### src/rtl/bus_arb2_pkg.sv
// Shared definitions for the two-master bus arbiter: state encoding,
// default watchdog limit, abort read data and the grant decision.
package bus_arb2_pkg;

    typedef enum logic {
        IDLE = 1'b0,
        BUSY = 1'b1
    } arb_state_t;

    localparam int unsigned DEFAULT_TIMEOUT = 255;
    localparam logic [31:0] ABORT_RDATA     = 32'h0000_0000;

    // Returns 1 when m1 should be granted. m1 wins when m0 is not asking, or when
    // both ask under round-robin and m0 was the last master served.
    function automatic logic pick_winner(input logic req0, input logic req1,
                                         input logic last, input logic fixed_prio);
        return req1 && (!req0 || (!fixed_prio && !last));
    endfunction

endpackage

### src/rtl/bus_arb2_if.sv
// Simple valid/ready request bus used on both the master and the slave side
// of the arbiter.
interface bus_arb2_if;

    logic        valid;
    logic [31:0] addr;
    logic [31:0] wdata;
    logic [3:0]  wstrb;
    logic        ready;
    logic [31:0] rdata;

    modport master (output valid, addr, wdata, wstrb, input ready, rdata);
    modport slave  (input valid, addr, wdata, wstrb, output ready, rdata);

endinterface

### src/rtl/bus_watchdog.sv
// Busy-cycle watchdog: flags the cycle in which the running transfer has been
// busy for exactly 'limit' cycles.
module bus_watchdog (
    input  logic        clk_24,
    input  logic        reset,
    input  logic        run,
    input  logic [15:0] limit,
    output logic        expired
);

    logic [15:0] count;

    // count holds completed busy cycles, so the live watchdog value is count + 1
    // (1 on the first busy cycle, 0 whenever run is low).
    always_ff @(posedge clk_24) begin
        if (reset || !run) begin
            count <= '0;
        end else if (count != '1) begin
            count <= count + 16'd1;
        end
    end

    assign expired = run && ((count + 16'd1) == limit);

endmodule

### src/rtl/bus_arb2.sv
// Two-master arbiter onto one shared slave bus, with round-robin or fixed
// priority and a watchdog that aborts stalled transfers.
module bus_arb2
    import bus_arb2_pkg::*;
#(
    parameter int unsigned PRIO_MODE = 0,
    parameter int unsigned TIMEOUT   = DEFAULT_TIMEOUT
) (
    input  logic       clk_24,
    input  logic       reset,
    bus_arb2_if.slave  m0,
    bus_arb2_if.slave  m1,
    bus_arb2_if.master s,
    output logic       owner,
    output logic       err,
    output logic       err_id,
    input  logic       err_clr
);

    arb_state_t  state;
    logic        own_q;
    logic        last;
    logic        busy;
    logic        own_valid;
    logic        live;
    logic        expired;
    logic        respond;
    logic        abort;
    logic [31:0] rdata;

    assign busy      = (state == BUSY);
    assign own_valid = own_q ? m1.valid : m0.valid;
    assign live      = busy && own_valid;
    assign abort     = live && expired && !s.ready;
    assign respond   = live && (s.ready || expired);

    bus_watchdog u_watchdog (
        .clk_24 (clk_24),
        .reset  (reset),
        .run    (busy),
        .limit  (16'(TIMEOUT)),
        .expired(expired)
    );

    always_ff @(posedge clk_24) begin
        if (reset) begin
            state  <= IDLE;
            own_q  <= 1'b0;
            last   <= 1'b1;
            err    <= 1'b0;
            err_id <= 1'b0;
        end else begin
            unique case (state)
                IDLE: begin
                    if (m0.valid || m1.valid) begin
                        own_q <= pick_winner(m0.valid, m1.valid, last, PRIO_MODE != 0);
                        state <= BUSY;
                    end
                end
                BUSY: begin
                    // A withdrawn request leaves without touching the pointer.
                    if (!own_valid || respond) begin
                        state <= IDLE;
                    end
                    if (respond) begin
                        last <= own_q;
                    end
                end
            endcase
            if (abort) begin
                err    <= 1'b1;
                err_id <= own_q;
            end else if (err_clr) begin
                err <= 1'b0;
            end
        end
    end

    assign owner = busy && own_q;

    assign s.valid = busy;
    assign s.addr  = busy ? (own_q ? m1.addr  : m0.addr)  : '0;
    assign s.wdata = busy ? (own_q ? m1.wdata : m0.wdata) : '0;
    assign s.wstrb = busy ? (own_q ? m1.wstrb : m0.wstrb) : '0;

    assign rdata    = abort ? ABORT_RDATA : (busy ? s.rdata : '0);
    assign m0.ready = respond && !own_q;
    assign m1.ready = respond && own_q;
    assign m0.rdata = rdata;
    assign m1.rdata = rdata;

endmodule

### src/flat_wrapper.sv
// flat-port wrapper written by rule: the top's interface ports become plain ports
module bus_arb2_flat import bus_arb2_pkg::*;
#(
    parameter int unsigned PRIO_MODE = 0,
    parameter int unsigned TIMEOUT   = DEFAULT_TIMEOUT
)
  (clk_24, reset, owner, err, err_id, err_clr, m0_valid, m0_addr, m0_wdata, m0_wstrb, m0_ready, m0_rdata, m1_valid, m1_addr, m1_wdata, m1_wstrb, m1_ready, m1_rdata, s_valid, s_addr, s_wdata, s_wstrb, s_ready, s_rdata);
  bus_arb2_if m0_i ();
  bus_arb2_if m1_i ();
  bus_arb2_if s_i ();
  input  logic clk_24;
  input  logic reset;
  output logic owner;
  output logic err;
  output logic err_id;
  input  logic err_clr;
  input wire logic [$bits(m0_i.valid)-1:0] m0_valid;
  input wire logic [$bits(m0_i.addr)-1:0] m0_addr;
  input wire logic [$bits(m0_i.wdata)-1:0] m0_wdata;
  input wire logic [$bits(m0_i.wstrb)-1:0] m0_wstrb;
  output wire logic [$bits(m0_i.ready)-1:0] m0_ready;
  output wire logic [$bits(m0_i.rdata)-1:0] m0_rdata;
  input wire logic [$bits(m1_i.valid)-1:0] m1_valid;
  input wire logic [$bits(m1_i.addr)-1:0] m1_addr;
  input wire logic [$bits(m1_i.wdata)-1:0] m1_wdata;
  input wire logic [$bits(m1_i.wstrb)-1:0] m1_wstrb;
  output wire logic [$bits(m1_i.ready)-1:0] m1_ready;
  output wire logic [$bits(m1_i.rdata)-1:0] m1_rdata;
  output wire logic [$bits(s_i.valid)-1:0] s_valid;
  output wire logic [$bits(s_i.addr)-1:0] s_addr;
  output wire logic [$bits(s_i.wdata)-1:0] s_wdata;
  output wire logic [$bits(s_i.wstrb)-1:0] s_wstrb;
  input wire logic [$bits(s_i.ready)-1:0] s_ready;
  input wire logic [$bits(s_i.rdata)-1:0] s_rdata;
  assign m0_i.valid = m0_valid;
  assign m0_i.addr = m0_addr;
  assign m0_i.wdata = m0_wdata;
  assign m0_i.wstrb = m0_wstrb;
  assign m0_ready = m0_i.ready;
  assign m0_rdata = m0_i.rdata;
  assign m1_i.valid = m1_valid;
  assign m1_i.addr = m1_addr;
  assign m1_i.wdata = m1_wdata;
  assign m1_i.wstrb = m1_wstrb;
  assign m1_ready = m1_i.ready;
  assign m1_rdata = m1_i.rdata;
  assign s_valid = s_i.valid;
  assign s_addr = s_i.addr;
  assign s_wdata = s_i.wdata;
  assign s_wstrb = s_i.wstrb;
  assign s_i.ready = s_ready;
  assign s_i.rdata = s_rdata;
  bus_arb2 #(.PRIO_MODE(PRIO_MODE), .TIMEOUT(TIMEOUT)) u_core (.clk_24(clk_24), .reset(reset), .m0(m0_i), .m1(m1_i), .s(s_i), .owner(owner), .err(err), .err_id(err_id), .err_clr(err_clr));
endmodule
### config.mk
export PLATFORM = asap7
export DESIGN_NAME = bus_arb2_flat
export DESIGN_NICKNAME = d
export VERILOG_FILES = /design/src/rtl/bus_arb2_pkg.sv /design/src/rtl/bus_arb2_if.sv /design/src/rtl/bus_watchdog.sv /design/src/rtl/bus_arb2.sv /design/src/flat_wrapper.sv
export SDC_FILE = /design/constraint.sdc
export NUM_CORES = 1
export LEC_CHECK = 0
export BUFFER_PORTS_ARGS = -buffer_cell BUFx2_ASAP7_75t_R
export CORE_MARGIN = 3
export CORE_UTILIZATION = 41
export CORNER = TC
export DETAILED_ROUTE_END_ITERATION = 8
export PLACE_DENSITY = 0.83
export SYNTH_ARGS = -nofsm -noshare
export SYNTH_HDL_FRONTEND = slang
export SYNTH_HIERARCHICAL = 1
export SYNTH_MINIMUM_KEEP_SIZE = 0
export SYNTH_SLANG_ARGS = --single-unit
### constraint.sdc
# times in ps, capacitances in fF
create_clock -name clk_24 -period 1750 [get_ports clk_24]
set_input_delay 525 -clock clk_24 [delete_from_list [all_inputs] [get_ports clk_24]]
set_output_delay 525 -clock clk_24 [all_outputs]
set_load 0.5 [all_outputs]
# Yosys cells after proc, flatten, opt, wreduce, memory -nomap -nowiden
# Cells that the tools add are included.
[totals]
ff_bits = 21
word_cells = 47
output_inout_bits = 138
inputBits = 174
[op_classes]
add_sub_neg = 1
reduce_logical = 23
n_bitwise = 1
mux = 14
n_eq_ne = 2
[op_table]
columns = ["op", "n"]
rows = [
  ["two-way mux 32 bit", 6],
  ["adder 16 x 1 -> 16 bit, second input constant", 1],
  ["== test 16 x 8 -> 1 bit, second input constant", 1],
  ["!= test 16 bit, second input constant", 1],
  ["logical AND 1 bit", 9],
  ["two-way mux 4 bit", 2],
  ["logical NOT 1 bit", 6],
  ["logical OR 1 bit", 5],
  ["two-way mux 1 bit", 5],
  ["AND reduction 2 bit", 2],
  ["one-hot mux 1 bit (2 select lines)", 1],
  ["nonzero test 2 bit", 1],
  ["NOT 1 bit", 1],
]

# Longest topological paths before layout
# Gate-level depths: netlist of run 1.
[logic_depth]
ltp_word = 8
mapped_depth = 13
mapped_depth_nobuf = 10

# Cells and area by module
# The synthesis of run 1 kept the hierarchy.
[modules_own_cells]
columns = ["module", "seq_area_each_um2", "cells_each", "n_inst", "area_per_inst_um2"]
rows = [
  ["bus_arb2", 1.458, 333, 1, 29.189],
  ["bus_watchdog", 4.666, 121, 1, 16.402],
]

# Least setup slack after synthesis of run 1
# No wires, ideal clock.
[synth_path]
path_type = "input-to-output"
start = "in m1_valid"
end = "out m1_rdata[10]"
required_time_ps = 1225.0
n_path_buf = 2
path_stages = 6
slack_ps = 570.9
arrival_time_ps = 654.1
path_cell_list = "INVx1 > OA21x2 > OA21x2 > BUFx3 > AND2x2 > BUFx2"
[synth_via]
elab_chain_len = 5
[synth_rtl]
columns = ["item", "line", "text"]
rows = [
  ["start, declared", "flat_wrapper.sv:23", "input wire logic [$bits(m1_i.valid)-1:0] m1_valid;"],
  ["two-way mux 1 bit", "bus_arb2.sv:32", "assign own_valid = own_q ? m1.valid : m0.valid;"],
  ["logical AND 1 bit", "bus_arb2.sv:33", "assign live = busy && own_valid;"],
  ["logical AND 1 bit (2 in a row)", "bus_arb2.sv:34", "assign abort = live && expired && !s.ready;"],
  ["two-way mux 32 bit", "bus_arb2.sv:86", "assign rdata = abort ? ABORT_RDATA : (busy ? s.rdata : '0);"],
  ["end, declared", "flat_wrapper.sv:28", "output wire logic [$bits(m1_i.rdata)-1:0] m1_rdata;"],
]
# No other way between the ends.

# Worst setup path after layout of run 1
[layout_path]
start = "in m0_valid"
end = "out m0_rdata[24]"
[layout_via]
elab_chain_len = 5
[layout_rtl]
columns = ["item", "line", "text"]
rows = [
  ["start, declared", "flat_wrapper.sv:17", "input wire logic [$bits(m0_i.valid)-1:0] m0_valid;"],
  ["two-way mux 1 bit", "bus_arb2.sv:32", ""],
  ["logical AND 1 bit", "bus_arb2.sv:33", ""],
  ["logical AND 1 bit (2 in a row)", "bus_arb2.sv:34", ""],
  ["two-way mux 32 bit", "bus_arb2.sv:86", ""],
  ["end, declared", "flat_wrapper.sv:22", "output wire logic [$bits(m0_i.rdata)-1:0] m0_rdata;"],
]
# No other way between the ends.

==> impl_metrics.env, run 1 <==
export IMPL_timing_reg2reg_worst_path_depth=10
export IMPL_io_buffers=311
export IMPL_via_count_of_the_first_global_routing_pass=4695
export IMPL_cts_inserted_buffers=3
export IMPL_global_route_wire_length_before_repair_um=3240
export IMPL_remaining_drc_errors=0
export IMPL_minimum_clock_period_ps=1245
export IMPL_drt_pass1_iterations=3
export IMPL_dpl_hpwl_um=2110
export IMPL_depth_of_the_worst_hold_timing_path=1
export IMPL_post_cts_repair_setup_buffers=0
export IMPL_routedWlPerCell_um=2.88
export IMPL_syn2layout_area_growth_pct=47.2
export IMPL_crit_path_top_delay_cell="OA21x2_ASAP7_75t_R"
export IMPL_critical_path_startpoint_type="input pin"
export IMPL_finish_net_count=908
export IMPL_max_cap_violations=0
export IMPL_placement_setup_worst_slack_ps=509
export IMPL_ir_worst_vdd_mv=0.336
export IMPL_maximum_operating_frequency_mhz=803
export IMPL_post_dp_cell_area_um2=66.8
export IMPL_power_density_cell_area_mw_per_mm2=830
export IMPL_critical_path_endpoint_type="primary output"
export IMPL_routed_via_count=4923
export IMPL_place_congestion=0.538
export IMPL_synth_warning_count=34
export IMPL_worst_skew_pair_late_latency_ps=48
export IMPL_overflow=0
export IMPL_sum_neg_setup_slack_ps=0
export IMPL_synth_distinct_cells=32
export IMPL_synthCells=454
export IMPL_final_clock_period_utilization_by_the_worst_path_pct=71.2
export IMPL_ctsResizeCount=0
export IMPL_starting_density_pct=42.4
export IMPL_timing_final_max_slew_violations=0
export IMPL_largest_net_degree_at_the_start_of_global_routing=77
export IMPL_asyncSetResetFlopFracSynth_pct=0
export IMPL_hold_worst_slack_ps=58.7
export IMPL_fp_coreArea_um2=107
export IMPL_max_clock_path_buffers=2
export IMPL_number_of_hold_repair_buffers_added_at_the_cts_stage=0
export IMPL_n_fill_cell=634
export IMPL_fin_ws_ps=505
export IMPL_cts_tree="built"
export IMPL_crit_arrival_ps=720
export IMPL_clock_skew_final_ps=3.34
export IMPL_cts_reportedPaths_clkPinSlew_ps=37
export IMPL_drt_first_iter_violations=93
export IMPL_mean_syn_cell_area_um2=0.100
export IMPL_groute_usage_overall_pct=9.67
export IMPL_timing_final_hold_violations=0
export IMPL_count_of_state_elements_after_synthesis=21
export IMPL_pin_count=312
export IMPL_hold_path_class="register to register"
export IMPL_status="completed"
export IMPL_vias_per_cell=6.09
export IMPL_critical_path_cell_chain="BUFx2 > NAND2x1 > OA21x2 > OA21x2 > AND2x2 > BUFx2"
export IMPL_ant_nets=0
export IMPL_width_of_the_die_um=16.5
export IMPL_row_count=38
export IMPL_n_antenna_cell=0
export IMPL_setup_viol=0
export IMPL_rsz0062_at_grt="false"
export IMPL_cts_root_buffer_cell="BUFx2_ASAP7_75t_R"
export IMPL_power_static_leakage_nw=64.7
export IMPL_critical_path_rt_ps=1225
export IMPL_cp_max_fo=32
export IMPL_die_height_um=16.5
export IMPL_syn_cell_area_um2=45.6
export IMPL_dominantRegCellSynth="DFFHQNx1_ASAP7_75t_R"
export IMPL_layout_cell_area_non_filler_um2=67.1
export IMPL_tritoncts_num_sinks=21
export IMPL_max_h_tree_level=1
export IMPL_worstMarginPinSlew_ps=261
export IMPL_critical_path_class="input pin to primary output"
export IMPL_design_die_area_um2=274
export IMPL_detail_route_wirelength_um=2330
export IMPL_drive_above_1_share_pct=74.2
export IMPL_critical_path_max_stage_delay_ps=61
export IMPL_final_util_pct=62.4
export IMPL_seq_area_frac_synth_pct=13.4
export IMPL_max_transition_margin_pct=18.5
[synth_stat cells (all sizes together) (5+ instances only)]
cell type,instances,area share (%)
BUF,62,11
OA211,5,1.3
AOI21,7,1.8
NAND2,6,1.2
XNOR2,8,2.8
NOR2,6,1.3
DFFHQN,21,13
AND2,170,33
OA21,15,3.4
XOR2,16,5.6
AO21,75,14
INV,21,2.0
OR3,11,2.1
OR2,6,1.4
OR4,5,1.2
[placed cells by master (no fill, tap or decap), drive strengths merged]
| master | synthesis | routed |
|---|---|---|
| OR4 | 5 | 5 |
| AO21 | 75 | 75 |
| AO32 | 1 | 1 |
| OR5 | 1 | 1 |
| AND2 | 170 | 170 |
| AND5 | 1 | 1 |
| DFFHQN | 21 | 21 |
| NAND2 | 6 | 6 |
| INV | 21 | 21 |
| OA21 | 15 | 15 |
| BUF | 62 | 315 |
| XOR2 | 16 | 16 |
| OA211 | 5 | 5 |
| TIEHI | 1 | 15 |
| XNOR2 | 8 | 8 |
| AND3 | 4 | 4 |
| NAND3 | 2 | 2 |
| TIELO | 1 | 13 |
| OR2 | 6 | 6 |
| OR3 | 11 | 11 |
| OAI21 | 4 | 4 |
| OA22 | 1 | 1 |
| AOI211 | 1 | 1 |
| AND4 | 3 | 3 |
| AOI21 | 7 | 7 |
| NOR2 | 6 | 6 |
[metal layers]
| metal | wire, um | GRT usage, % | share of wire, % |
|---|---|---|---|
| M5 | 305 | 6.60 | 13 |
| M2 | 619 | 14.3 | 27 |
| M4 | 469 | 9.97 | 20 |
| M7 | 0 | 0 | 0 |
| M3 | 937 | 17.5 | 40 |
| M6 | 0 | 0 | 0 |
[power by group]
group          internal [W]  switching [W]
Sequential        0.0000143     0.00000112
Combinational     0.0000216      0.0000118
Clock            0.00000234     0.00000445
Total             0.0000383      0.0000174
[path summary, 6_finish.rpt]
check,start,endpoint,slack (ps)
setup / recovery,m0_valid,m0_rdata[24],505
hold / removal,u_core/err_id,u_core/err_id,59
setup reg to reg,u_core/u_watchdog/count[0],u_core/last,1265
hold reg to reg,u_core/err_id,u_core/err_id,59
[registers in the layout (all words and copies together), names as in the netlist]
signal	cells
u_core/err	1
u_core/err_id	1
u_core/last	1
u_core/own_q	1
u_core/s.valid	1
u_core/u_watchdog/count	16
[final cells by class]
cell class,instances,area (um2),share of cell area [%]
Multi-Input combinational cell,348,33.6,50.1
Timing Repair Buffer,311,22.7,33.8
Sequential cell,21,6.14,9.15
Tap cell,76,2.22,3.30
Tie cell,28,1.22,1.83
Inverter,21,0.948,1.41
Clock buffer,4,0.292,0.435
[critical path: cells and delay by family]
family,cells,cell delay [ps]
simple gates,2,53
buf+inv,2,39
compound gates,2,93
[stage by stage]
step / std cells / power (W)
6_report: 809 / 0.0000557
5_1_grt: 809 / 0.0000581
4_1_cts: 809 / 0.0000561
3_5_place_dp: 805 / 0.0000498
3_3_place_gp: 805 / 0.0000494
2_1_floorplan: 480 / 0.0000364
[logic make-up (layout without fill, tap and decap cells)]
| kind of cell | after synthesis | count (layout) | share of synthesized area [%] |
|---|---|---|---|
| AOI/OAI and AO/OA | 109 | 109 | 22.8 |
| other | 2 | 28 | 0.192 |
| buffers and inverters | 83 | 336 | 12.7 |
| and+or+nand+nor | 215 | 215 | 42.5 |
| xor gates and xnor gates | 24 | 24 | 8.44 |
| DFF | 21 | 21 | 13.4 |
(Power assumes the default switching activity.)
==> inputs of run 2 (changes only) <==
ABC_AREA = 1   (was unset)
PLACE_DENSITY = 0.8   (was 0.83)
clock period = 1160 ps   (was 1750 ps; I/O delays follow)
==> impl_metrics.env, run 2 <==
export IMPL_status="completed"
export IMPL_global_route_wire_length_before_repair_um=3530
export IMPL_cts_tree="built"
export IMPL_post_dp_cell_area_um2=72.5
export IMPL_final_clock_period_utilization_by_the_worst_path_pct=81.5
export IMPL_dpl_cell_count=829
export IMPL_mostFrequentLayoutCells="312 x BUFx2_ASAP7_75t_R, 140 x OA21x2_ASAP7_75t_R, 36 x NOR2x1_ASAP7_75t_R, 33 x INVx1_ASAP7_75t_R, 30 x NAND2x1_ASAP7_75t_R"
export IMPL_multi_input_comb_area_um2=38.3
export IMPL_starting_density_pct=42.9
export IMPL_synth_area_leaders="OA21x2_ASAP7_75t_R 28%, DFFHQNx1_ASAP7_75t_R 12%, BUFx2_ASAP7_75t_R 7.5%"
export IMPL_routed_via_count=5362
export IMPL_drt_pass1_iterations=4
export IMPL_crit_arrival_ps=598
export IMPL_synth_top_cell_area_share_pct=27.6
export IMPL_seq_area_frac_synth_pct=11.8
export IMPL_layout_cell_area_non_filler_um2=72.9
export IMPL_max_transition_margin_pct=14.1
export IMPL_worst_skew_pair_late_latency_ps=53
export IMPL_tritoncts_num_sinks=21
export IMPL_cts_root_buffer_cell="BUFx4_ASAP7_75t_R"
export IMPL_number_of_hold_repair_buffers_added_at_the_cts_stage=0
export IMPL_pin_count=312
export IMPL_fin_cells=833
export IMPL_max_clock_path_buffers=2
export IMPL_critical_path_rt_ps=812
export IMPL_rsz0062_at_grt="false"
export IMPL_max_cap_violations=0
export IMPL_cp_max_fo=33
export IMPL_ir_worst_vdd_mv=0.646
export IMPL_detail_route_wirelength_um=2550
export IMPL_layout_commonest_cell="BUFx2_ASAP7_75t_R"
export IMPL_hold_path_class="register to register"
export IMPL_timing_final_hold_violations=0
export IMPL_power_density_cell_area_mw_per_mm2=1180
export IMPL_ant_nets=0
export IMPL_n_fill_cell=654
export IMPL_syn_cell_area_um2=51.8
export IMPL_critical_path_endpoint_type="primary output"
export IMPL_drive_above_1_share_pct=70.5
export IMPL_critical_path_max_stage_delay_ps=90
export IMPL_synth_distinct_cells=28
export IMPL_synth_top_cells_by_count="140 x OA21x2_ASAP7_75t_R, 53 x BUFx2_ASAP7_75t_R, 36 x NOR2x1_ASAP7_75t_R"
export IMPL_timing_final_max_slew_violations=0
export IMPL_overflow=0
export IMPL_top_register="u_core/u_watchdog/count"
export IMPL_vias_per_cell=6.44
export IMPL_cpLargestDelayFamily="simple AND/OR/NAND/NOR gates"
export IMPL_row_count=40
export IMPL_minimum_clock_period_ps=946
export IMPL_dominantRegCellSynth="DFFHQNx1_ASAP7_75t_R"
export IMPL_width_of_the_die_um=17.2
export IMPL_groute_usage_overall_pct=9.79
export IMPL_count_of_state_elements_after_synthesis=21
export IMPL_largest_register_ff_count=16
export IMPL_place_congestion=0.605
export IMPL_io_buffers=311
export IMPL_synthCells=480
export IMPL_via_count_of_the_first_global_routing_pass=5076
export IMPL_max_h_tree_level=1
export IMPL_die_height_um=17.2
export IMPL_layout_area_seq_um2=6.14
export IMPL_yosys_cell_count_top_type="OA21x2_ASAP7_75t_R"
export IMPL_largest_net_degree_at_the_start_of_global_routing=103
export IMPL_asyncSetResetFlopFracSynth_pct=0
export IMPL_post_layout_total_power_w=0.0000860
export IMPL_drt_first_iter_violations=124
export IMPL_setup_viol=0
export IMPL_cts_reportedPaths_clkPinSlew_ps=24
export IMPL_timing_critical_path_buf_inv=2
export IMPL_finish_net_count=928
export IMPL_critical_path_startpoint_type="register"
export IMPL_sum_neg_setup_slack_ps=0
export IMPL_routedWlPerCell_um=3.06
export IMPL_remaining_drc_errors=0
export IMPL_fp_coreArea_um2=121
export IMPL_clock_skew_final_ps=2.40
export IMPL_ctsResizeCount=0
export IMPL_maximum_operating_frequency_mhz=1060
export IMPL_n_antenna_cell=0
export IMPL_syn2layout_area_growth_pct=40.6
export IMPL_synth_warning_count=34
export IMPL_cts_inserted_buffers=3
export IMPL_post_cts_repair_setup_buffers=0
export IMPL_power_static_leakage_nw=69.7
export IMPL_critical_path_class="register to primary output"
export IMPL_critical_path_cell_chain="NOR2x2 > NAND2x2 > NOR2x2 > NAND2x2 > XNOR2x2 > XOR2x1 > NAND3x1 > NOR2x2 > INVx1 > NOR2x1 > NAND2x2 > AND3x2 > BUFx2"
export IMPL_dpl_hpwl_um=2290
export IMPL_mean_syn_cell_area_um2=0.108
export IMPL_post_synth_top_area_cell="OA21x2_ASAP7_75t_R"
export IMPL_ff2ff_setup_slack_ps=673
export IMPL_design_die_area_um2=297
export IMPL_worstMarginPinSlew_ps=275
export IMPL_crit_path_top_delay_cell="DFFHQNx1_ASAP7_75t_R"
-- run 2: where the power goes --
group          switching, W  internal (W)  total [W]
logic             0.0000200     0.0000311  0.0000512
registers       0.000000508     0.0000217  0.0000222
clock network    0.00000709    0.00000556  0.0000127
-- run 2: worst reg2reg max path: stages (launching register included) --
cell	delay, ps
DFFHQNx1_ASAP7_75t_R	90
NOR2x2_ASAP7_75t_R	50
NAND2x2_ASAP7_75t_R	49
NOR2x2_ASAP7_75t_R	37
NAND2x2_ASAP7_75t_R	20
XNOR2x2_ASAP7_75t_R	42
XOR2x1_ASAP7_75t_R	28
NAND3x1_ASAP7_75t_R	24
NOR2x2_ASAP7_75t_R	13
INVx1_ASAP7_75t_R	11
NOR2x1_ASAP7_75t_R	21
NAND2x2_ASAP7_75t_R	74
AOI21x1_ASAP7_75t_R	24
-- run 2: stage by stage --
stage	util [%]	hold WS, ps	setup WS, ps
global route	60.4	71.6	190
finish	60.4	65.3	214
global placement	60.0	64.2	246
floorplan	-	62.4	333
CTS	60.4	66.5	214
detailed placement	60.0	66.1	239
-- run 2: path summary, 6_finish.rpt --
check | endpoint | cells after the start | start
setup / recovery | m1_rdata[19] | 13 | u_core/u_watchdog/count[0]
hold / removal | u_core/err_id | 3 | u_core/err_id
setup reg to reg | u_core/err | 12 | u_core/u_watchdog/count[0]
hold reg to reg | u_core/err_id | 3 | u_core/err_id
-- run 2: cell type report --
| type | instances | share of cell area (%) |
|---|---|---|
| Tie cell | 28 | 1.68 |
| Sequential cell | 21 | 8.43 |
| Inverter | 35 | 2.18 |
| Tap cell | 80 | 3.20 |
| Timing Repair Buffer | 314 | 31.5 |
| Clock buffer | 4 | 0.520 |
| Multi-Input combinational cell | 351 | 52.5 |
-- run 2: logic make-up (layout without fill, tap and decap cells) --
kind of cell              count (synthesis)  in the layout  share of synthesized area, %
DFF                                      21             21                          11.8
other                                     2             28                         0.169
AOI/OAI and AO/OA                       194            194                          38.9
buffers and inverters                   106            353                          14.2
and+or+nand+nor                         149            149                          32.3
xor gates and xnor gates                  8              8                          2.53
-- run 2: routing by layer --
| layer | part of all wire (%) | track usage, % | routed length [um] | vias to the layer above |
|---|---|---|---|---|
| M3 | 42 | 18.4 | 1080 | 422 |
| M5 | 9.6 | 4.80 | 245 | 4 |
| M2 | 26 | 14.4 | 670 | 2673 |
| M1 | - | - | - | 2088 |
| M7 | 0 | 0 | 0 | - |
| M4 | 22 | 11.1 | 556 | 175 |
| M6 | 0 | 0 | 0 | 0 |
==> inputs of run 3 (changes only) <==
CORE_UTILIZATION = 39   (was 41)
clock period = 840 ps   (was 1160 ps; I/O delays follow)
==> impl_metrics.env, run 3 (same netlist as run 2, synthesis figures left out) <==
export IMPL_status="completed"
export IMPL_drt_first_iter_violations=93
export IMPL_overflow=0
export IMPL_minimum_clock_period_ps=809
export IMPL_multi_input_comb_area_um2=38.4
export IMPL_power_internal_w=0.0000795
export IMPL_cpLargestDelayFamily="simple AND/OR/NAND/NOR gates"
export IMPL_wl_m4_um=510
export IMPL_largest_register_ff_count=16
export IMPL_top_register="u_core/u_watchdog/count"
export IMPL_clock_skew_final_ps=2.83
export IMPL_row_count=41
export IMPL_drive_above_1_share_pct=70.6
export IMPL_critical_path_startpoint_type="register"
export IMPL_final_clock_period_utilization_by_the_worst_path_pct=96.4
export IMPL_cts_tree="built"
export IMPL_place_congestion=0.622
export IMPL_n_antenna_cell=0
export IMPL_timing_critical_path_from="u_core/u_watchdog/count[0]"
export IMPL_post_layout_total_power_w=0.000118
export IMPL_timing_critical_path_buf_inv=2
export IMPL_final_util_pct=57.7
export IMPL_critical_path_cell_count=13
export IMPL_maximum_operating_frequency_mhz=1240
export IMPL_groute_usage_overall_pct=9.22
export IMPL_starting_density_pct=40.7
export IMPL_share_clk_of_total_power_pct=15.1
export IMPL_max_cap_violations=0
export IMPL_via_count_of_the_first_global_routing_pass=4979
export IMPL_fin_ws_ps=30.7
export IMPL_drt_pass1_iterations=2
export IMPL_max_transition_margin_pct=49.3
export IMPL_rsz0062_at_grt="false"
export IMPL_setup_viol=0
export IMPL_crit_reg2reg_launch="u_core/u_watchdog/count[0]"
export IMPL_pwr_share_seq_pct=26.0
export IMPL_detail_route_wirelength_m2_um=707
export IMPL_global_route_wire_length_before_repair_um=3380
export IMPL_worst_skew_pair_late_latency_ps=54
export IMPL_timing_final_hold_violations=0
export IMPL_die_height_um=17.5
export IMPL_n_fill_cell=643
export IMPL_finish_net_count=931
export IMPL_sw_frac_of_total_pct=32.6
export IMPL_depth_of_the_worst_hold_timing_path=3
export IMPL_cts_inserted_buffers=3
export IMPL_vias_per_cell=6.58
export IMPL_largest_net_degree_at_the_start_of_global_routing=103
export IMPL_critical_path_endpoint_type="primary output"
export IMPL_fp_coreArea_um2=127
export IMPL_max_clock_path_buffers=2
export IMPL_timing_reg2reg_worst_path_depth=14
export IMPL_ant_nets=0
export IMPL_hold_worst_slack_ps=65.1
export IMPL_critical_path_cell_chain="NOR2x2 > NAND2x2 > NOR2x2 > NAND2x2 > XNOR2x2 > XOR2x1 > NAND3x1 > NOR2x2 > INVx1 > NOR2x1 > NAND2x2 > AND3x2 > BUFx2"
export IMPL_power_static_leakage_nw=70.8
export IMPL_hold_path_class="register to register"
export IMPL_worstMarginPinSlew_ps=162
export IMPL_ir_worst_vdd_mv=0.664
export IMPL_critical_path_class="register to primary output"
export IMPL_width_of_the_die_um=17.5
export IMPL_wl_m3_um=1010
export IMPL_layout_commonest_cell="BUFx2_ASAP7_75t_R"
export IMPL_crit_arrival_ps=557
export IMPL_power_density_cell_area_mw_per_mm2=1610
export IMPL_p_comb_share_pct=58.8
export IMPL_layout_area_seq_um2=6.14
export IMPL_io_buffers=311
export IMPL_min_from="u_core/err_id"
export IMPL_crit_path_top_delay_cell="DFFHQNx1_ASAP7_75t_R"
export IMPL_cts_reportedPaths_clkPinSlew_ps=26
export IMPL_routed_via_count=5514
export IMPL_critical_path_max_stage_delay_ps=89
export IMPL_syn2layout_area_growth_pct=41.6
export IMPL_mostFrequentLayoutCells="312 x BUFx2_ASAP7_75t_R, 140 x OA21x2_ASAP7_75t_R, 36 x NOR2x1_ASAP7_75t_R, 33 x INVx1_ASAP7_75t_R, 30 x NAND2x1_ASAP7_75t_R"
export IMPL_placement_setup_worst_slack_ps=62.7
export IMPL_critical_path_rt_ps=588
export IMPL_cts_root_buffer_cell="BUFx4_ASAP7_75t_R"
export IMPL_routedWlPerCell_um=3.03
export IMPL_dpl_hpwl_um=2270
export IMPL_max_h_tree_level=1
export IMPL_tritoncts_num_sinks=21
export IMPL_pin_count=312
export IMPL_timing_final_max_slew_violations=0
export IMPL_cp_max_fo=17
export IMPL_power_switching_w=0.0000384
export IMPL_sum_neg_setup_slack_ps=0
export IMPL_design_die_area_um2=307
export IMPL_remaining_drc_errors=0
export IMPL_detail_route_wirelength_um=2540
==> run 3: cell types whose count changed in the layout (fill, tap and decap cells not counted), sizes merged <==
| cell | before | now |
|---|---|---|
| NAND2 | 36 | 37 |
| BUF | 318 | 320 |
==> run 3: worst paths after layout <==
kind,endpoint,slack (ps)
setup / recovery,m0_rdata[19],31
hold / removal,u_core/err_id,65
setup reg to reg,u_core/err,363
hold reg to reg,u_core/err_id,65
==> run 3: cell type report <==
cell class / count / share of cell area, %
tie: 28 / 1.67
inverter: 35 / 2.16
multi-input combinational: 352 / 52.3
clock buffer: 4 / 0.516
timing repair buffer: 316 / 31.7
sequential: 21 / 8.36
tap: 82 / 3.26
==> run 3: power groups by stage <==
stage	logic, W	clock network [W]	registers (W)
2_1_floorplan	0.0000424	0	0.0000313
3_3_place_gp	0.0000689	0	0.0000320
3_5_place_dp	0.0000697	0	0.0000320
4_1_cts	0.0000698	0.0000182	0.0000307
5_1_grt	0.0000727	0.0000189	0.0000308
6_report	0.0000694	0.0000179	0.0000307
==> run 3: per-stage QoR <==
step | cell area, um2 | cells
after CTS | 73.0 | 835
after detailed placement | 72.6 | 831
after global routing | 73.4 | 838
after floorplan | 53.0 | 506
after global placement | 72.6 | 831
final | 73.4 | 838
==> run 3: worst reg2reg max path, stage delays in order, from the launching register on <==
cell and delay [ps]:
DFFHQNx1_ASAP7_75t_R 89, NOR2x2_ASAP7_75t_R 49, NAND2x2_ASAP7_75t_R 49, NOR2x2_ASAP7_75t_R 36, NAND2x2_ASAP7_75t_R 21, XNOR2x2_ASAP7_75t_R 42
XOR2x1_ASAP7_75t_R 28, NAND3x1_ASAP7_75t_R 24, NOR2x2_ASAP7_75t_R 13, INVx1_ASAP7_75t_R 11, NOR2x1_ASAP7_75t_R 28, NAND2x2_ASAP7_75t_R 27
BUFx6f_ASAP7_75t_R 26, BUFx3_ASAP7_75t_R 25, AOI21x1_ASAP7_75t_R 9
==> run 3: timing repair <==
action,4_1_cts,5_1_grt
endpoints found under the setup margin,0,64
hold buffers,0,0
gates resized for setup,0,1
setup buffers,0,2
==> run 3: routing by layer <==
metal | GRT usage [%] | part of all wire (%)
M6 | 0 | 0
M7 | 0 | 0
M3 | 16.6 | 40
M5 | 6.21 | 12
M4 | 8.74 | 20
M2 | 14.5 | 28
